This design was run with a modified .lib file in place of the original IHP SG13G2 PDK's. Gate delays, capacitances and power were changed (see the excerpt below), so these are not the results of the original IHP SG13G2. The PDK's .lef, .gds and wire RC files are unchanged.

$ cat src/rtl/pwm_8bit_if.sv
// Control/output bundle for the 8-bit PWM generator: period and compare
// values in, registered PWM out.
interface pwm_8bit_if;
  logic [7:0] width;
  logic [7:0] cmp;
  logic       PWM;

  modport master (output width, output cmp, input PWM);
  modport slave  (input width, input cmp, output PWM);
endinterface

$ cat src/rtl/pwm_8bit.sv
// Free-running 8-bit PWM generator. Period and compare values are shadowed
// and reloaded only at the period boundary, so the output never glitches.
module pwm_8bit (
  input logic       clk,
  input logic       res,
  pwm_8bit_if.slave bus
);

  logic [7:0] cnt_r;
  logic [7:0] width_sh_r;
  logic [7:0] cmp_sh_r;
  logic       pwm_r;

  logic [7:0] cnt_next_s;
  logic [7:0] width_next_s;
  logic [7:0] cmp_next_s;
  logic       pwm_next_s;

  // Next-state: wrap and reload shadows at the boundary, otherwise count up.
  always_comb begin
    cnt_next_s   = cnt_r;
    width_next_s = width_sh_r;
    cmp_next_s   = cmp_sh_r;
    if (cnt_r == width_sh_r) begin
      cnt_next_s   = 8'd0;
      width_next_s = bus.width;
      cmp_next_s   = bus.cmp;
    end else begin
      cnt_next_s   = cnt_r + 8'd1;
      width_next_s = width_sh_r;
      cmp_next_s   = cmp_sh_r;
    end
    // Output uses post-edge counter and compare so it stays aligned with cnt.
    pwm_next_s = (cnt_next_s < cmp_next_s) ? 1'b1 : 1'b0;
  end

  // State registers with synchronous reset that aborts the current period.
  always_ff @(posedge clk) begin
    if (res) begin
      cnt_r      <= 8'd0;
      width_sh_r <= 8'd0;
      cmp_sh_r   <= 8'd0;
      pwm_r      <= 1'b0;
    end else begin
      cnt_r      <= cnt_next_s;
      width_sh_r <= width_next_s;
      cmp_sh_r   <= cmp_next_s;
      pwm_r      <= pwm_next_s;
    end
  end

  assign bus.PWM = pwm_r;

endmodule

$ cat src/flat_wrapper.sv
// flat-port wrapper written by rule: the top's interface ports become plain ports
module pwm_8bit_flat 
  (clk, res, bus_width, bus_cmp, bus_PWM);
  pwm_8bit_if bus_i ();
  input logic clk;
  input logic res;
  input wire logic [$bits(bus_i.width)-1:0] bus_width;
  input wire logic [$bits(bus_i.cmp)-1:0] bus_cmp;
  output wire logic [$bits(bus_i.PWM)-1:0] bus_PWM;
  assign bus_i.width = bus_width;
  assign bus_i.cmp = bus_cmp;
  assign bus_PWM = bus_i.PWM;
  pwm_8bit u_core (.clk(clk), .res(res), .bus(bus_i));
endmodule
$ cat config.mk
export PLATFORM = ihp-sg13g2
export DESIGN_NAME = pwm_8bit_flat
export DESIGN_NICKNAME = d
export VERILOG_FILES = /design/src/rtl/pwm_8bit_if.sv /design/src/rtl/pwm_8bit.sv /design/src/flat_wrapper.sv
export SDC_FILE = /design/constraint.sdc
export NUM_CORES = 1
export LEC_CHECK = 0
export BUFFER_PORTS_ARGS = -buffer_cell sg13g2_buf_2
export CAP_MARGIN = 20
export CORE_UTILIZATION = 55
export DETAILED_ROUTE_END_ITERATION = 8
export LIB_FILES = /design/modified/sg13g2_stdcell_typ_1p20V_25C.lib
export PLACE_DENSITY = 0.77
export SYNTH_ARGS = -nofsm -noshare
export SYNTH_HDL_FRONTEND = slang
export SYNTH_SLANG_ARGS = --single-unit
$ cat constraint.sdc
create_clock -name clk -period 2.2 [get_ports clk]
set_input_delay 0.44 -clock clk [delete_from_list [all_inputs] [get_ports clk]]
set_output_delay 0.44 -clock clk [all_outputs]
set_load 0.01 [all_outputs]
$ cat ihp-sg13g2_excerpts/config.mk
# Excerpt of ihp-sg13g2/config.mk
# A value set with ?= is a default, which the design's own settings replace.
export DONT_USE_CELLS += \
sg13g2_lgcp_1 \
sg13g2_sighold \
sg13g2_slgcp_1 \
sg13g2_dfrbp_2
export IO_PLACER_V ?= Metal2
export IO_PLACER_H ?= Metal3
export MIN_ROUTING_LAYER    ?= Metal2
export MAX_ROUTING_LAYER    ?= Metal5
$ cat ihp-sg13g2_excerpts/tech.lef
# Excerpt of ihp-sg13g2/lef/sg13g2_tech.lef
LAYER Metal1
  TYPE ROUTING ;
  DIRECTION HORIZONTAL ;
  PITCH 0.42 ;
  WIDTH 0.16 ;
END Metal1
LAYER Metal2
  TYPE ROUTING ;
  DIRECTION VERTICAL ;
  PITCH 0.48 ;
  WIDTH 0.20 ;
END Metal2
LAYER Metal3
  TYPE ROUTING ;
  DIRECTION HORIZONTAL ;
  PITCH 0.42 ;
  WIDTH 0.20 ;
END Metal3
LAYER Metal4
  TYPE ROUTING ;
  DIRECTION VERTICAL ;
  PITCH 0.48 ;
  WIDTH 0.20 ;
END Metal4
LAYER Metal5
  TYPE ROUTING ;
  DIRECTION HORIZONTAL ;
  PITCH 0.42 ;
  WIDTH 0.20 ;
END Metal5
# Excerpt of ihp-sg13g2/lef/sg13g2_stdcell.lef
SITE CoreSite
  CLASS CORE ;
  SIZE 0.48 BY 3.78 ;
END CoreSite
$ cat ihp-sg13g2_excerpts/setRC.tcl
# Excerpt of ihp-sg13g2/setRC.tcl
# kohm/um and pF/um, for estimates until the routed wires are extracted.
set_layer_rc -layer Metal2 -resistance 2.53519E-03 -capacitance 1.69121E-04
set_layer_rc -layer Metal3 -resistance 1.54329E-03 -capacitance 1.82832E-04
set_layer_rc -layer Metal4 -resistance 6.31424E-04 -capacitance 1.66454E-04
set_layer_rc -layer Metal5 -resistance 6.84051E-04 -capacitance 8.57431E-05
set_wire_rc -signal -resistance 2.07259E-03 -capacitance 1.73072E-04
set_wire_rc -clock -resistance 2.48603E-03 -capacitance 1.44812E-04
$ cat ihp-sg13g2_excerpts/modified/cells.lib
/* Modified .lib (not the original IHP SG13G2 values) */
/* An excerpt, not the whole library; the values are the modified ones that the flow read. Cells:
   for some kinds of gate, the type with the most total area after synthesis (run 1). Some cells of
   the worst setup path after layout (run 1) are included. Delay tables are given for some arcs of
   that path, cut to the rows and columns near its slews and loads. The other tables are samples,
   cut to their first index points. Everything else is left out. */
/* /design/modified/sg13g2_stdcell_typ_1p20V_25C.lib (modified) */
library (sg13g2_stdcell_typ_1p20V_25C) {
  delay_model : table_lookup;
  capacitive_load_unit (1,pf);
  leakage_power_unit : "1pW";
  time_unit : "1ns";
  voltage_unit : "1V";
  nom_voltage : 1.2;
  power_lut_template (POWER_7x7ds1) {
    variable_1 : input_transition_time;
    variable_2 : total_output_net_capacitance;
  }
  lu_table_template (TIMING_DELAY_7x7ds1) {
    variable_1 : input_net_transition;
    variable_2 : total_output_net_capacitance;
  }
  power_lut_template (passive_POWER_7x1ds1) {
    variable_1 : input_transition_time;
  }
  cell (sg13g2_a21oi_1) {
    area : 9.072;
    cell_leakage_power : 112.187;
    pin (Y) {
      direction : "output";
      function : "!((A1*A2)+B1)";
      max_capacitance : 0.3;
      timing () {
        related_pin : "A1";
        timing_sense : negative_unate;
        timing_type : combinational;
        cell_rise (TIMING_DELAY_7x7ds1) {
          index_1 ("0.0186, 0.0966");
          index_2 ("0.001, 0.0234, 0.039");
          values ( \
            "0.0455029, 0.173342, 0.260674", \
            "0.0704684, 0.204827, 0.29257" \
          );
        }
      }
      internal_power () {
        related_pin : "B1";
        rise_power (POWER_7x7ds1) {
          index_1 ("0.0186, 0.0966, 0.174");
          index_2 ("0.001, 0.0234, 0.039");
          values ( \
            "0.00284417, 0.00341164, 0.00335929", \
            "0.00276878, 0.00309601, 0.00315693", \
            "0.00296408, 0.00299893, 0.00307439" \
          );
        }
      }
    }
    pin (A1) {
      direction : "input";
      capacitance : 0.00346601;
    }
    pin (A2) {
      direction : "input";
      capacitance : 0.00350691;
    }
    pin (B1) {
      direction : "input";
      capacitance : 0.00331003;
    }
  }
  cell (sg13g2_and2_1) {
    area : 9.072;
    cell_leakage_power : 233.937;
    pin (X) {
      direction : "output";
      function : "(A*B)";
      max_capacitance : 0.3;
      timing () {
        related_pin : "A";
        timing_sense : positive_unate;
        timing_type : combinational;
        cell_rise (TIMING_DELAY_7x7ds1) {
          index_1 ("0.0186, 0.0966");
          index_2 ("0.001, 0.0234");
          values ( \
            "0.052375, 0.106715", \
            "0.0778049, 0.132914" \
          );
        }
      }
    }
    pin (A) {
      direction : "input";
      capacitance : 0.0019832;
    }
    pin (B) {
      direction : "input";
      capacitance : 0.00197817;
    }
  }
  cell (sg13g2_buf_1) {
    area : 7.2576;
    pin (X) {
      direction : "output";
      function : "A";
      max_capacitance : 0.3;
      timing () {
        related_pin : "A";
        timing_sense : positive_unate;
        timing_type : combinational;
        cell_fall (TIMING_DELAY_7x7ds1) {
          index_1 ("0.0966, 0.174, 0.3294");
          index_2 ("0.0234, 0.039, 0.0648");
          values ( \
            "0.174827, 0.217815, 0.288466", \
            "0.201061, 0.244182, 0.315021", \
            "0.239344, 0.282349, 0.353267" \
          );
        }
      }
    }
    pin (A) {
      direction : "input";
      capacitance : 0.00219549;
    }
  }
  cell (sg13g2_buf_8) {
    area : 23.5872;
    cell_leakage_power : 1156.79;
    pin (X) {
      direction : "output";
      function : "A";
      max_capacitance : 2.4;
    }
    pin (A) {
      direction : "input";
      capacitance : 0.00830881;
    }
  }
  cell (sg13g2_dfrbpq_1) {
    area : 48.9888;
    cell_leakage_power : 903.613;
    pin (Q) {
      direction : "output";
      function : "IQ";
      max_capacitance : 0.3;
      timing () {
        related_pin : "CLK";
        timing_sense : non_unate;
        timing_type : rising_edge;
        cell_rise (TIMING_DELAY_7x7ds1) {
          index_1 ("0.0186, 0.0966, 0.174");
          index_2 ("0.039, 0.0648, 0.108");
          values ( \
            "0.24898, 0.316537, 0.428907", \
            "0.284946, 0.352167, 0.464611", \
            "0.308951, 0.376162, 0.488571" \
          );
        }
      }
    }
    pin (CLK) {
      direction : "input";
      capacitance : 0.00210496;
      internal_power () {
        rise_power (passive_POWER_7x1ds1) {
          index_1 ("0.0186, 0.0966");
          values ( \
            "0.0122619, 0.0118332" \
          );
        }
      }
    }
    pin (D) {
      direction : "input";
      capacitance : 0.00107891;
    }
    pin (RESET_B) {
      direction : "input";
      capacitance : 0.00386586;
    }
    ff (IQ,IQN) {
      clear : "RESET_B'";
      clocked_on : "CLK";
      next_state : "D";
    }
  }
  cell (sg13g2_inv_1) {
    area : 5.4432;
    cell_leakage_power : 60.4831;
    pin (Y) {
      direction : "output";
      function : "!(A)";
      max_capacitance : 0.3;
      timing () {
        related_pin : "A";
        timing_sense : negative_unate;
        timing_type : combinational;
        cell_rise (TIMING_DELAY_7x7ds1) {
          index_1 ("0.0186, 0.0966");
          index_2 ("0.001, 0.0234, 0.039");
          values ( \
            "0.0259115, 0.10697, 0.161453", \
            "0.0501901, 0.160498, 0.217151" \
          );
        }
      }
    }
    pin (A) {
      direction : "input";
      capacitance : 0.0030395;
    }
  }
  cell (sg13g2_mux2_2) {
    area : 19.9584;
    cell_leakage_power : 374.243;
    pin (X) {
      direction : "output";
      function : "(!S*A0)+(S*A1)";
      max_capacitance : 0.6;
      timing () {
        related_pin : "A0";
        timing_sense : positive_unate;
        timing_type : combinational;
        cell_rise (TIMING_DELAY_7x7ds1) {
          index_1 ("0.0186, 0.0966");
          index_2 ("0.001, 0.0468");
          values ( \
            "0.110714, 0.206347", \
            "0.157057, 0.253241" \
          );
        }
      }
    }
    pin (A0) {
      direction : "input";
      capacitance : 0.00218994;
    }
    pin (A1) {
      direction : "input";
      capacitance : 0.00227146;
    }
    pin (S) {
      direction : "input";
      capacitance : 0.00398332;
    }
  }
  cell (sg13g2_nand2_1) {
    area : 7.2576;
    cell_leakage_power : 129.993;
    pin (Y) {
      direction : "output";
      function : "!(A*B)";
      max_capacitance : 0.3;
      internal_power () {
        related_pin : "B";
        rise_power (POWER_7x7ds1) {
          index_1 ("0.0186, 0.0966, 0.174");
          index_2 ("0.001, 0.0234");
          values ( \
            "0.00264705, 0.00284726", \
            "0.00244003, 0.00266253", \
            "0.00259791, 0.00257885" \
          );
        }
      }
    }
    pin (A) {
      direction : "input";
      capacitance : 0.00320338;
    }
    pin (B) {
      direction : "input";
      capacitance : 0.00330571;
    }
  }
  cell (sg13g2_nand2b_1) {
    area : 9.072;
    pin (Y) {
      direction : "output";
      function : "!(!A_N*B)";
      max_capacitance : 0.3;
      timing () {
        related_pin : "B";
        timing_sense : negative_unate;
        timing_type : combinational;
        cell_rise (TIMING_DELAY_7x7ds1) {
          index_1 ("0.0186, 0.0966, 0.174, 0.3294");
          index_2 ("0.001, 0.0234, 0.039");
          values ( \
            "0.025372, 0.0877726, 0.129894", \
            "0.050769, 0.129813, 0.172981", \
            "0.064188, 0.163425, 0.21141", \
            "0.0821171, 0.216114, 0.275977" \
          );
        }
      }
    }
    pin (A_N) {
      direction : "input";
      capacitance : 0.00248882;
    }
    pin (B) {
      direction : "input";
      capacitance : 0.00335816;
    }
  }
  cell (sg13g2_nor2_1) {
    area : 7.2576;
    cell_leakage_power : 111.117;
    pin (Y) {
      direction : "output";
      function : "!(A+B)";
      max_capacitance : 0.3;
    }
    pin (A) {
      direction : "input";
      capacitance : 0.00231092;
    }
    pin (B) {
      direction : "input";
      capacitance : 0.00221849;
    }
  }
  cell (sg13g2_nor4_2) {
    area : 21.7728;
    pin (Y) {
      direction : "output";
      function : "!(A+B+C+D)";
      max_capacitance : 0.6;
      timing () {
        related_pin : "C";
        timing_sense : negative_unate;
        timing_type : combinational;
        cell_rise (TIMING_DELAY_7x7ds1) {
          index_1 ("0.0186, 0.0966");
          index_2 ("0.001, 0.0468");
          values ( \
            "0.0713619, 0.285875", \
            "0.0898287, 0.306251" \
          );
        }
      }
    }
    pin (A) {
      direction : "input";
      capacitance : 0.00437675;
    }
    pin (B) {
      direction : "input";
      capacitance : 0.00434504;
    }
    pin (C) {
      direction : "input";
      capacitance : 0.00431077;
    }
    pin (D) {
      direction : "input";
      capacitance : 0.00420582;
    }
  }
  cell (sg13g2_o21ai_1) {
    area : 9.072;
    cell_leakage_power : 216.554;
    pin (Y) {
      direction : "output";
      function : "!((A1+A2)*B1)";
      max_capacitance : 0.3;
      timing () {
        related_pin : "A1";
        timing_sense : negative_unate;
        timing_type : combinational;
        cell_rise (TIMING_DELAY_7x7ds1) {
          index_1 ("0.0186, 0.0966");
          index_2 ("0.001, 0.0234");
          values ( \
            "0.05481, 0.183374", \
            "0.0781856, 0.209946" \
          );
        }
      }
    }
    pin (A1) {
      direction : "input";
      capacitance : 0.003911;
    }
    pin (A2) {
      direction : "input";
      capacitance : 0.0038751;
    }
    pin (B1) {
      direction : "input";
      capacitance : 0.00372317;
    }
  }
  cell (sg13g2_or2_1) {
    area : 9.072;
    cell_leakage_power : 128.682;
    pin (X) {
      direction : "output";
      function : "(A+B)";
      max_capacitance : 0.3;
      timing () {
        related_pin : "A";
        timing_sense : positive_unate;
        timing_type : combinational;
        cell_rise (TIMING_DELAY_7x7ds1) {
          index_1 ("0.0186, 0.0966, 0.174");
          index_2 ("0.001, 0.0234, 0.039");
          values ( \
            "0.0411477, 0.0893089, 0.121015", \
            "0.0682772, 0.11682, 0.148565", \
            "0.0857728, 0.134951, 0.166666" \
          );
        }
      }
    }
    pin (A) {
      direction : "input";
      capacitance : 0.00202437;
    }
    pin (B) {
      direction : "input";
      capacitance : 0.00188364;
    }
  }
  cell (sg13g2_tiehi) {
    area : 7.2576;
    cell_leakage_power : 91.1638;
    pin (L_HI) {
      direction : "output";
      function : "1";
    }
  }
  cell (sg13g2_xor2_1) {
    area : 14.5152;
    cell_leakage_power : 243.958;
    pin (X) {
      direction : "output";
      function : "(A^B)";
      max_capacitance : 0.3;
      timing () {
        related_pin : "B";
        timing_sense : non_unate;
        timing_type : combinational;
        cell_fall (TIMING_DELAY_7x7ds1) {
          index_1 ("0.0186, 0.0966, 0.174");
          index_2 ("0.001, 0.0234");
          values ( \
            "0.0265499, 0.0912227", \
            "0.0465206, 0.119768", \
            "0.0589853, 0.144986" \
          );
        }
      }
    }
    pin (A) {
      direction : "input";
      capacitance : 0.00608999;
    }
    pin (B) {
      direction : "input";
      capacitance : 0.00544375;
    }
  }
}
Results with the modified .lib:
### Yosys cells after proc, flatten, opt, wreduce, memory -nomap -nowiden

Index checks and enable logic that the tools add are counted.

* add/sub/neg operators: 1
* equality and inequality tests: 1
* multiplexer cells: 3
* $lt $le $gt $ge: 1

Operator list (count)
* 8-bit 2-to-1 mux: 2
* 8-bit by 1-bit adder with 8-bit output (second input constant): 1
* 8-bit equality test: 1
* 8-bit less-than comparator: 1
* 1-bit 2-to-1 mux: 1

* input bits: 18
* register bits after elaboration: 25
* word-level logic and storage cells: 10
* output and inout port bits: 1

### Logic depth before layout (Yosys ltp)

Gate-level depths: netlist (run 1).

* word-level depth: 4
* depth in mapped cells: 8
* mapped depth without buffers: 6

### Worst setup path after synthesis (run 1)

No wires, ideal clock.

* path kind: flip-flop to flip-flop
* from: register u_core.cnt_r[5]
* to: register u_core.pwm_r, in the netlist u_core.bus.PWM
* slack: 1.060 ns
* path buffers: 2
* required time: 2.077 ns
* cell stages (with the launch flop): 9
* setup time: 0.123 ns
* data arrival time: 1.017 ns
* cells stage by stage: dfrbpq_1 buf_8 xor2_1 nor4_2 and2_1 buf_8 mux2_2 o21ai_1 a221oi_1

* cells in the longest elaborated chain, start to end: 4

RTL lines
* start, declared: line pwm_8bit.sv:9 `logic [7:0] cnt_r;`
* start signal, assigned: line pwm_8bit.sv:45 `cnt_r <= cnt_next_s;`
* 8-bit by 1-bit adder with 8-bit output / 8-bit equality test (equally long branches): line pwm_8bit.sv:29, pwm_8bit.sv:24
* 8-bit 2-to-1 mux: line pwm_8bit.sv:24 `if (cnt_r == width_sh_r) begin`
* 8-bit less-than comparator *: line pwm_8bit.sv:34 `pwm_next_s = (cnt_next_s < cmp_next_s) ? 1'b1 : 1'b0;`
* 1-bit 2-to-1 mux *: line pwm_8bit.sv:34
* end signal, assigned: line pwm_8bit.sv:48 `pwm_r <= pwm_next_s;`
* end, declared: line pwm_8bit.sv:12 `logic pwm_r;`

Mark *: on every way between the ends. The rest lies on a longest branch, timed or not.
A chain may end at the register's enable or synchronous reset.

### Worst setup path after layout (run 1)

* from: register u_core.cnt_r[1]
* to: register u_core.cnt_r[6]

* cells in the longest elaborated chain, start to end: 2

RTL lines (line)
* 8-bit by 1-bit adder with 8-bit output / 8-bit equality test (equally long branches): pwm_8bit.sv:29, pwm_8bit.sv:24
* 8-bit 2-to-1 mux *: pwm_8bit.sv:24

Marked as above.

### Cells and area after synthesis (run 1), for the excerpt's cell types

Instances and area
* dfrbpq_1: count 25, area 1224.7 um^2
* nand2_1: count 34, area 246.8 um^2
* a21oi_1: count 18, area 163.3 um^2
* xor2_1: count 11, area 159.7 um^2
* buf_8: count 4, area 94.3 um^2
* nor2_1: count 9, area 65.3 um^2
* o21ai_1: count 7, area 63.5 um^2
* nand2b_1: count 5, area 45.4 um^2
* nor4_2: count 2, area 43.5 um^2
* and2_1: count 4, area 36.3 um^2
* buf_1: count 3, area 21.8 um^2
* mux2_2: count 1, area 20.0 um^2
* or2_1: count 2, area 18.1 um^2
* inv_1: count 3, area 16.3 um^2
* tiehi: count 1, area 7.3 um^2
* types not in the excerpt (15): count 41, area 477.1 um^2
* total: count 170, area 2703.3 um^2

### Cell delays on the worst setup path of the routed design (run 1)

With extracted wires. A load is pins plus wire; the timer also models wire resistance, so a delay can differ from the table's value at that load.

* path kind: flip-flop to flip-flop
* launch clock arrival: 0.2389 ns

Arc by arc
* dfrbpq_1: timing arc CLK -> Q, edge in and out rise -> rise, input wire delay 0.0000 ns, input slew 0.0560 ns, load 0.0402 pF, arc delay 0.2691 ns
* xor2_1: timing arc B -> X, edge in and out rise -> fall, input wire delay 0.0002 ns, input slew 0.1576 ns, load 0.0058 pF, arc delay 0.0744 ns
* nor4_2: timing arc C -> Y, edge in and out fall -> rise, input wire delay 0.0000 ns, input slew 0.0513 ns, load 0.0167 pF, arc delay 0.1529 ns
* nand2_1: timing arc A -> Y, edge in and out rise -> fall, input wire delay 0.0002 ns, input slew 0.1514 ns, load 0.0253 pF, arc delay 0.1930 ns
* buf_1: timing arc A -> X, edge in and out fall -> fall, input wire delay 0.0001 ns, input slew 0.1602 ns, load 0.0334 pF, arc delay 0.2237 ns
* buf_1: timing arc A -> X, edge in and out fall -> fall, input wire delay 0.0004 ns, input slew 0.1350 ns, load 0.0257 pF, arc delay 0.1940 ns
* nand2b_1: timing arc B -> Y, edge in and out fall -> rise, input wire delay 0.0000 ns, input slew 0.1063 ns, load 0.0328 pF, arc delay 0.1600 ns
* nor2_1: timing arc A -> Y, edge in and out rise -> fall, input wire delay 0.0010 ns, input slew 0.1455 ns, load 0.0022 pF, arc delay 0.0509 ns

* data arrival time: 1.5588 ns
* required time: 2.3306 ns
* slack: 0.7719 ns

Results with the modified .lib:
==> run metrics, run 1 <==
status=finished clean; max-fanout violation count=0; # port buffers=18; CTS Buffer Depth=2; Final Cycle Share=64.9%; critical path required time=around 2.3 ns; crit path DAT=between 1.5 and 2 ns; initial antenna violation count=0; Skew-Pair Late Insertion Delay=about 0.24 ns; Clock transition at path regs=0.06 ns; final WL=roughly 4.3 mm; number of global-route vias before repair=between 1,000 and 1,500; global placement routability congestion=about 0.55; fin util=between 60% and 70%; Initial Utilization=between 50% and 60%; Clock Power Share=a little under a tenth; Core Box Area=between 4000 and 5000 sq um; most frequent cells in the layout=34 x nand2_1, 25 x dfrbpq_1, 25 x tiehi; DRT iter0 DRCs=about 100; Post-CTS Setup Bufs=0; Main synth FF type=dfrbpq_1; worst setup path endpoint=u_core.cnt_r[6]; VDD IR max=4.77 mV; dpl cells=209; DRC viols=0; worst reg2reg path depth=7; first-pass GRT wire length=between 7 and 8 mm; CP startpoint kind=register; register area share after synthesis=a little under half; setup TNS=0 ns; most common cell after layout, fill and taps aside=nand2_1; vias per cell=between 5 and 6; proportion of layout cells with a drive suffix above 1=between 10% and 20%; hpwl dp=between 3 and 4 mm; Non-Filler Instances=217; synth-to-layout area growth=11.7%; Die H=between 100 and 150 microns; CTS Buf Count=5; Setup WS post-layout=between 0.7 and 0.8 ns; Critical R2R Capture=u_core.cnt_r[6]; First-pass DRT Iterations=4; synth unique cells=30; internal cell power=roughly 1.2 mW; Cell Area, Synth=2700 sq um; critical path class=reg2reg; Max-slew headroom=approximately 92%; worst min path class=reg2reg; CTS H-Tree Depth=2; GR Overflow Total=0; Root Buffer=buf_4; WL/cell=between 15 and 20 microns; Post-DRT Antenna Nets=0; Psw=between 0.5 and 0.6 mW; CP endpoint kind=register; fin crit period=roughly 1.4 ns; PostCTS Resize Cnt=0; Row Count=18; Pins Over Slew Limit=0; Ports=19; reg2reg setup slack=between 0.7 and 0.8 ns; Fillers=approximately 250; die span in x=between 100 and 150 microns; power share of the combinational group=35.5%; max-cap viol count=0; n_taps=0; sequential power share=~55%; Cells after Synth=between 150 and 200; Hold-fix buffers, CTS=0; critical path startpoint=u_core.cnt_r[1]; Sink Count=25; unrepaired setup endpoints after global routing=false; Max Clk Rate=approximately 700 MHz; P per Cell Area=approximately 570 nW/um^2; P_leak=185 nW; Setup WS pre-CTS=0.766 ns; fin nets=roughly 230; Least-Margin Pin Slew=between 0.15 and 0.2 ns; Min Hold Slack=between 0.3 and 0.4 ns; ant diodes=0; Hold Vio Cnt, Final=0; Power Total=1.72 mW; largest net degree at the start of global routing=9; CTS tree=done; RR Startpoint=u_core.cnt_r[1]; GRT Resource Usage Total=5.89%; fin area=roughly 3000 sq um; Synth Register Bits=25; Yosys warnings=1; Final Skew=about 0.0057 ns; Post-DP Area=about 3000 sq um; crit-path max FO=8; Syn Area/Cell=around 16 sq um; setup violators final=0; sw frac=between 20 and 30%; Die Area=11,000 sq um; via count=~1,200
## cells in the mapped netlist (4+ instances only)
cell | n | share of area [%]
nand3_1 | 5 | 1.7
dfrbpq_1 | 25 | 45
xnor2_1 | 4 | 2.1
and2_1 | 4 | 1.3
nor2b_1 | 5 | 1.7
buf_8 | 4 | 3.5
nand2b_1 | 5 | 1.7
a21oi_1 | 18 | 6.0
nor2_1 | 9 | 2.4
o21ai_1 | 7 | 2.3
a21o_1 | 4 | 1.9
nand2_1 | 34 | 9.1
xor2_1 | 11 | 5.9
## metal layers
| layer | track usage [%] | up-vias | wire (microns) |
|---|---|---|---|
| Metal1 | - | 658 | - |
| Metal2 | 14.9 | 540 | 2340 |
| Metal3 | 9.21 | 30 | 1790 |
| Metal4 | 0.179 | 0 | 161 |
| Metal5 | 0 | - | 0 |
## worst min path at each step
| stage | end | startpoint | slack, ns | cells past startpoint |
|---|---|---|---|---|
| after floorplan | u_core.cmp_sh_r[1] | u_core.cmp_sh_r[1] | 0.27 | 2 |
| after global placement | u_core.cmp_sh_r[1] | u_core.cmp_sh_r[1] | 0.28 | 2 |
| after detailed placement | u_core.cmp_sh_r[1] | u_core.cmp_sh_r[1] | 0.29 | 2 |
| after CTS | u_core.cmp_sh_r[1] | u_core.cmp_sh_r[1] | 0.30 | 2 |
| after global routing | u_core.width_sh_r[7] | u_core.width_sh_r[7] | 0.32 | 2 |
| final | u_core.cmp_sh_r[1] | u_core.cmp_sh_r[1] | 0.30 | 2 |
## registers in the layout, summed over array words and instances, names as in the netlist
| signal | count |
|---|---|
| u_core.bus.PWM | 1 |
| u_core.cmp_sh_r | 8 |
| u_core.cnt_r | 8 |
| u_core.width_sh_r | 8 |
## cell families (layout without fill, tap and decap cells)
logic type             Yosys count  count (layout)  share of synthesized area [%]
AND/OR/NAND/NOR                 77              77                           25.0
AO/OA/AOI/OAI                   35              35                           13.1
flip-flops                      25              25                           45.3
buffers and inverters           16              39                           7.52
XOR/XNOR                        15              15                           8.05
other                            1              25                          0.268
multiplexers                     1               1                          0.738
## power by group through the flow
| stage | clock, mW | sequential (mW) | combinational [mW] |
|---|---|---|---|
| after floorplan | 0 | 0.931 | 0.557 |
| after global placement | 0 | 0.956 | 0.591 |
| after detailed placement | 0 | 0.959 | 0.611 |
| after CTS | 0.171 | 0.948 | 0.615 |
| after global routing | 0.189 | 0.956 | 0.690 |
| final | 0.165 | 0.948 | 0.612 |
## worst max-delay path, cell delays in order (launching register included)
cell	delay, ns
dfrbpq_1	0.27
xor2_1	0.07
nor4_2	0.15
nand2_1	0.19
buf_1	0.22
buf_1	0.19
nand2b_1	0.16
nor2_1	0.05
## cell type report
type | count | area (sq um) | share of cell area [%]
inverters | 3 | 16.3 | 0.541
flip-flops and latches | 25 | 1220 | 40.5
clock buffers | 8 | 94.3 | 3.12
repair buffers | 28 | 236 | 7.81
multi-input cells | 128 | 1270 | 42.0
tie cells | 25 | 181 | 6.01
Power figures use the tool's default switching activity.
==> run 2: changes to the inputs <==
--- a/config.mk
+++ b/config.mk
@@ -7,7 +7,7 @@
 export LEC_CHECK = 0
 export BUFFER_PORTS_ARGS = -buffer_cell sg13g2_buf_2
 export CAP_MARGIN = 20
-export CORE_UTILIZATION = 55
+export CORE_UTILIZATION = 52
 export DETAILED_ROUTE_END_ITERATION = 8
 export LIB_FILES = /design/modified/sg13g2_stdcell_typ_1p20V_25C.lib
 export PLACE_DENSITY = 0.77
==> constraint.sdc (replaced) <==
create_clock -name clk -period 1.2 [get_ports clk]
set_input_delay 0.24 -clock clk [delete_from_list [all_inputs] [get_ports clk]]
set_output_delay 0.24 -clock clk [all_outputs]
set_load 0.01 [all_outputs]
Results with the modified .lib:
==> run metrics, run 2 (synthesized netlist as in run 1, its figures left out) <==
status=finished clean (unchanged); DRC viols=0 (unchanged); slowest stage delay, CP=0.21 ns (was 0.27 ns); Fillers=247 (was 253); Metal3 usage=9.16% (was 9.21%); GR peak layer=Metal2 (unchanged); leading registers by flop count=u_core.cmp_sh_r: 8 flops, u_core.cnt_r: 8 flops, u_core.width_sh_r: 8 flops (unchanged); number of global-route vias before repair=1,328 (was 1,249); CTS tree=done (unchanged); synth-to-layout area growth=15.7% (was 11.7%); hold path start=bus_width[5] (was u_core.cmp_sh_r[1]); via count=1,286 (was 1,228); Final Skew=0.00426 ns (was 0.00572 ns); Non-Filler Instances=226 (was 217); dpl cells=214 (was 209); P_leak=194 nW (was 185 nW); Die H=107 microns (was 105 microns); Skew-Pair Late Insertion Delay=0.23 ns (was 0.24 ns); Core Box Area=4870 sq um (was 4740 sq um); Power Total=3.41 mW (was 1.72 mW); most frequent cells in the layout=33 x nand2_1, 25 x tiehi, 22 x buf_2 (was 34 x nand2_1, 25 x dfrbpq_1, 25 x tiehi); worst reg2reg path depth=7 (unchanged); Final Cycle Share=95.9% (was 64.9%); CP startpoint kind=register (unchanged); worst setup path endpoint=u_core.bus.PWM (was u_core.cnt_r[6]); Initial Utilization=55.6% (was 57.1%); fin crit period=1.15 ns (was 1.43 ns); fin util=64.3% (was 63.8%); critical path startpoint=u_core.cnt_r[2] (was u_core.cnt_r[1]); crit path cell chain=xor2_1 > nor4_2 > nand2_2 > buf_8 > nand4_1 > nand3b_1 > a221oi_1 (was xor2_1 > nor4_2 > nand2_1 > buf_1 > buf_1 > nand2b_1 > nor2_1); Least-Margin Pin Slew=0.231 ns (was 0.198 ns); CTS Buf Count=5 (unchanged); initial antenna violation count=0 (unchanged); Clock transition at path regs=0.06 ns (about the same); critical path class=reg2reg (unchanged); n_taps=0 (unchanged); Critical R2R Capture=u_core.bus.PWM (was u_core.cnt_r[6]); CTS Buffer Depth=2 (unchanged); Pins Over Slew Limit=0 (unchanged); Ports=19 (unchanged); Sink Count=25 (unchanged); First-pass DRT Iterations=4 (unchanged); proportion of layout cells with a drive suffix above 1=16.4% (was 12.0%); reg2reg setup slack=0.05 ns (was 0.77 ns); max-cap viol count=0 (unchanged); Root Buffer=buf_4 (unchanged); setup violators final=0 (unchanged); CP max stage cell=dfrbpq_2 (was dfrbpq_1); die span in x=107 microns (was 105 microns); Register Area=1230 sq um (was 1220 sq um); fin nets=243 (was 234); max-fanout violation count=0 (unchanged); DRT iter0 DRCs=44 (was 104); first-pass GRT wire length=7.92 mm (was 7.25 mm); hpwl dp=3.85 mm (was 3.46 mm); CP endpoint kind=register (unchanged); Global Route Metal2 Usage=16.7% (was 14.9%); area of the multi-input gates=1270 sq um (about the same); Metal4 Use GR=0.300% (was 0.179%); most common cell after layout, fill and taps aside=nand2_1 (unchanged); Max Clk Rate=869 MHz (was 700 MHz); worst min path class=in2reg (was reg2reg); P per Cell Area=1090 nW/um^2 (was 571 nW/um^2); unrepaired setup endpoints after global routing=true (was false); Setup WS pre-CTS=-0.0200 ns (was 0.766 ns); Hold-fix buffers, CTS=0 (unchanged); ant diodes=0 (unchanged); global placement routability congestion=0.547 (about the same); critical path required time=1.30 ns (was 2.33 ns); largest net degree at the start of global routing=9 (unchanged); Post-DRT Antenna Nets=0 (unchanged); Setup WS post-layout=0.0487 ns (was 0.772 ns); setup TNS=0 ns (unchanged); crit path DAT=1.25 ns (was 1.56 ns); final WL=4.75 mm (was 4.29 mm); WL/cell=21.0 microns (was 19.8 microns); crit-path max FO=6 (was 8); CTS H-Tree Depth=2 (unchanged); # port buffers=18 (unchanged); RR Startpoint=u_core.cnt_r[2] (was u_core.cnt_r[1]); GRT Resource Usage Total=6.31% (was 5.89%); vias per cell=5.69 (was 5.66); Die Area=11,500 sq um (was 11,000 sq um); Hold Vio Cnt, Final=0 (unchanged); GR Overflow Total=0 (unchanged); Row Count=18 (unchanged); Max-slew headroom=90.8% (was 92.1%); VDD IR max=13.9 mV (was 4.77 mV)
run 2: cell types whose count changed in the layout (fill, tap and decap cells not counted):
cell	delta
buf_2	+4
dfrbpq_1	-4
dfrbpq_2	+4
buf_1	+3
buf_4	+1
buf_8	+1
nand2_1	-1
nand2_2	+1
run 2: where the power goes:
part	switching (mW)	internal (mW)
logic	0.735	0.621
clock network	0.159	0.141
registers	0.133	1.62
run 2: cell type report:
cell class                      instances  area share, %
Clock buffer                            8           3.02
Inverter                                3          0.522
Multi-Input combinational cell        128           40.7
Sequential cell                        25           39.4
Tie cell                               25           5.80
Timing Repair Buffer                   37           10.6
run 2: how the worst min path moves through the flow:
stage / endpoint / slack [ns] / cells past startpoint
finish: u_core.width_sh_r[5] / 0.18 / 3
global route: u_core.width_sh_r[5] / 0.18 / 3
CTS: u_core.width_sh_r[5] / 0.18 / 3
detailed placement: u_core.width_sh_r[4] / 0.29 / 2
global placement: u_core.cmp_sh_r[1] / 0.28 / 2
floorplan: u_core.cmp_sh_r[1] / 0.27 / 2
run 2: metal layers:
layer | vias to the layer above | routed length, microns
Metal4 | 0 | 255
Metal1 | 676 | -
Metal5 | - | 0
Metal2 | 571 | 2580
Metal3 | 39 | 1910
run 2: critical path: cells and delay by family, from the launching register on:
kind                      cells  cell delay, ns
and+or+nand+nor               4            0.48
DFF                           1            0.21
buffers and inverters         1            0.14
AOI/OAI and AO/OA             1            0.11
xor gates and xnor gates      1            0.08
run 2: what timing repair did:
item                       4_1_cts  5_1_grt
pin swaps                        0        4
setup buffers                    0        4
setup endpoints to repair        1       19
resized for setup                1        9
cloned                           0        0
run 2: stage by stage:
stage | hold slack (ns) | cell area (sq um)
2_1_floorplan | 0.266 | 2880
3_3_place_gp | 0.284 | 2970
3_5_place_dp | 0.291 | 2970
4_1_cts | 0.177 | 3070
5_1_grt | 0.176 | 3130
6_report | 0.182 | 3130
==> run 3: changes to the inputs <==
--- a/config.mk
+++ b/config.mk
@@ -7,8 +7,11 @@
 export LEC_CHECK = 0
 export BUFFER_PORTS_ARGS = -buffer_cell sg13g2_buf_2
 export CAP_MARGIN = 20
-export CORE_UTILIZATION = 52
+export CELL_PAD_IN_SITES_DETAIL_PLACEMENT = 0
+export CELL_PAD_IN_SITES_GLOBAL_PLACEMENT = 1
+export CORE_UTILIZATION = 42
 export DETAILED_ROUTE_END_ITERATION = 8
+export GPL_TIMING_DRIVEN = 1
 export LIB_FILES = /design/modified/sg13g2_stdcell_typ_1p20V_25C.lib
 export PLACE_DENSITY = 0.77
 export SYNTH_ARGS = -nofsm -noshare
Results with the modified .lib:
==> run metrics, run 3 (synthesized netlist as in run 1, its figures left out) <==
WL/cell=20.5 microns (was 21.0 microns); Clock Power Share=9.2% (was 8.8%); fin crit period=1.11 ns (was 1.15 ns); Min Hold Slack=0.173 ns (was 0.182 ns); leading registers by flop count=u_core.cmp_sh_r: 8 flops, u_core.cnt_r: 8 flops, u_core.width_sh_r: 8 flops (unchanged); Skew-Pair Late Insertion Delay=0.25 ns (was 0.23 ns); Ports=19 (unchanged); CTS tree=done (unchanged); critical path required time=1.33 ns (was 1.30 ns); Row Count=20 (was 18); Max-slew headroom=91.4% (was 90.8%); reg2reg setup slack=0.09 ns (was 0.05 ns); final WL=4.55 mm (was 4.75 mm); synth-to-layout area growth=15.0% (was 15.7%); Die H=115 microns (was 107 microns); largest net degree at the start of global routing=9 (unchanged); critical path class=reg2reg (unchanged); ant diodes=0 (unchanged); worst min path class=in2reg (unchanged); Fillers=369 (was 247); first-pass GRT wire length=7.37 mm (was 7.92 mm); GR Overflow Total=0 (unchanged); CTS Buffer Depth=2 (unchanged); P_leak=298 nW (was 194 nW); most frequent cells in the layout=33 x nand2_1, 26 x buf_2, 25 x tiehi (was 33 x nand2_1, 25 x tiehi, 22 x buf_2); # port buffers=18 (unchanged); Register Area=1230 sq um (about the same); n_taps=0 (unchanged); status=finished clean (unchanged); VDD IR max=5.97 mV (was 13.9 mV); Pins Over Slew Limit=0 (unchanged); Clock transition at path regs=0.06 ns (about the same); Final Cycle Share=92.2% (was 95.9%); CP endpoint kind=register (unchanged); DRT iter0 DRCs=86 (was 44); crit path DAT=1.23 ns (was 1.25 ns); most common cell after layout, fill and taps aside=nand2_1 (unchanged); internal cell power=2.36 mW (was 2.38 mW); Post-DRT Antenna Nets=0 (unchanged); Metal4 Use GR=0.282% (was 0.300%); die span in x=115 microns (was 107 microns); Die Area=13,300 sq um (was 11,500 sq um); Max Clk Rate=904 MHz (was 869 MHz); via count=1,201 (was 1,286); P per Cell Area=1070 nW/um^2 (was 1090 nW/um^2); Least-Margin Pin Slew=0.215 ns (was 0.231 ns); GRT Resource Usage Total=4.97% (was 6.31%); Psw=0.984 mW (was 1.03 mW); CP startpoint kind=register (unchanged); sequential power share=52.6% (was 51.4%); global placement routability congestion=0.521 (was 0.547); max-fanout violation count=0 (unchanged); power share of the combinational group=38.2% (was 39.8%); Hold Vio Cnt, Final=0 (unchanged); fin nets=239 (was 243); Final Skew=0.00723 ns (was 0.00426 ns); First-pass DRT Iterations=4 (unchanged); Hold-fix buffers, CTS=0 (unchanged); proportion of layout cells with a drive suffix above 1=19.4% (was 16.4%); number of global-route vias before repair=1,260 (was 1,328); GR peak layer=Metal2 (unchanged); crit-path max FO=4 (was 6); Initial Utilization=44.9% (was 55.6%); CTS Buf Count=5 (unchanged); Sink Count=25 (unchanged); max-cap viol count=0 (unchanged); initial antenna violation count=0 (unchanged); Global Route Metal2 Usage=12.6% (was 16.7%); setup violators final=0 (unchanged); fin util=51.6% (was 64.3%); Metal3 usage=7.65% (was 9.16%); vias per cell=5.41 (was 5.69); DRC viols=0 (unchanged); Root Buffer=buf_4 (unchanged); CTS H-Tree Depth=2 (unchanged); Core Box Area=6020 sq um (was 4870 sq um); area of the multi-input gates=1270 sq um (about the same); sw frac=29.4% (was 30.1%); hpwl dp=3.59 mm (was 3.85 mm)
-- run 3: cell count changes in the layout (fill, tap and decap cells not counted), sizes merged --
| cell | previous run | this run |
|---|---|---|
| buf | 45 | 41 |
-- run 3: timing repair --
action | CTS | global route
setup buffers | 0 | 2
resized for setup | 1 | 11
pin swaps | 0 | 4
endpoints found under the setup margin | 6 | 14
endpoints found under the hold margin | 0 | 0
-- run 3: through the flow --
stage / worst slack (ns) / setup TNS, ns / power [mW] / cells / instance area [sq um]
final: 0.0940 / 0 / 3.34 / 222 / 3110
after global routing: -0.00818 / -0.0212 / 3.56 / 222 / 3110
after CTS: 0.0232 / 0 / 3.31 / 220 / 3070
after detailed placement: 0.00587 / 0 / 2.99 / 212 / 2970
after global placement: 0.0346 / 0 / 2.97 / 212 / 2970
after floorplan: 0.0602 / 0 / 2.73 / 194 / 2880
-- run 3: worst paths after layout --
check,startpoint,end,cells past startpoint
hold / removal,bus_cmp[5],u_core.cmp_sh_r[5],3
setup / recovery,u_core.cnt_r[5],u_core.bus.PWM,6
hold reg to reg,u_core.cnt_r[0],u_core.cnt_r[0],1
setup reg to reg,u_core.cnt_r[5],u_core.bus.PWM,6
-- run 3: critical path, cell delays in order, from the launching register on --
cell      delay [ns]
dfrbpq_1        0.21
xor2_1          0.08
nor4_2          0.17
and2_1          0.13
mux2_2          0.24
o21ai_1         0.08
a221oi_1        0.07
-- run 3: cell type report --
class                      count  area share [%]
multi-input combinational    128            41.0
sequential                    25            39.7
timing repair buffer          33            9.98
tie                           25            5.83
clock buffer                   8            3.03
inverter                       3           0.525
-- run 3: power groups by stage --
stage          Sequential [mW]  Combinational (mW)  Clock (mW)
6_report                  1.76                1.28       0.308
5_1_grt                   1.78                1.42       0.354
4_1_cts                   1.75                1.24       0.320
3_5_place_dp              1.78                1.22           0
3_3_place_gp              1.77                1.19           0
2_1_floorplan             1.71                1.02           0
-- run 3: layer usage --
layer / wire length [microns] / part of all wire, % / up-vias
Metal1: - / - / 668
Metal2: 2530 / 56 / 511
Metal3: 1910 / 42 / 22
Metal4: 112 / 2.5 / 0
Metal5: 0 / 0 / -
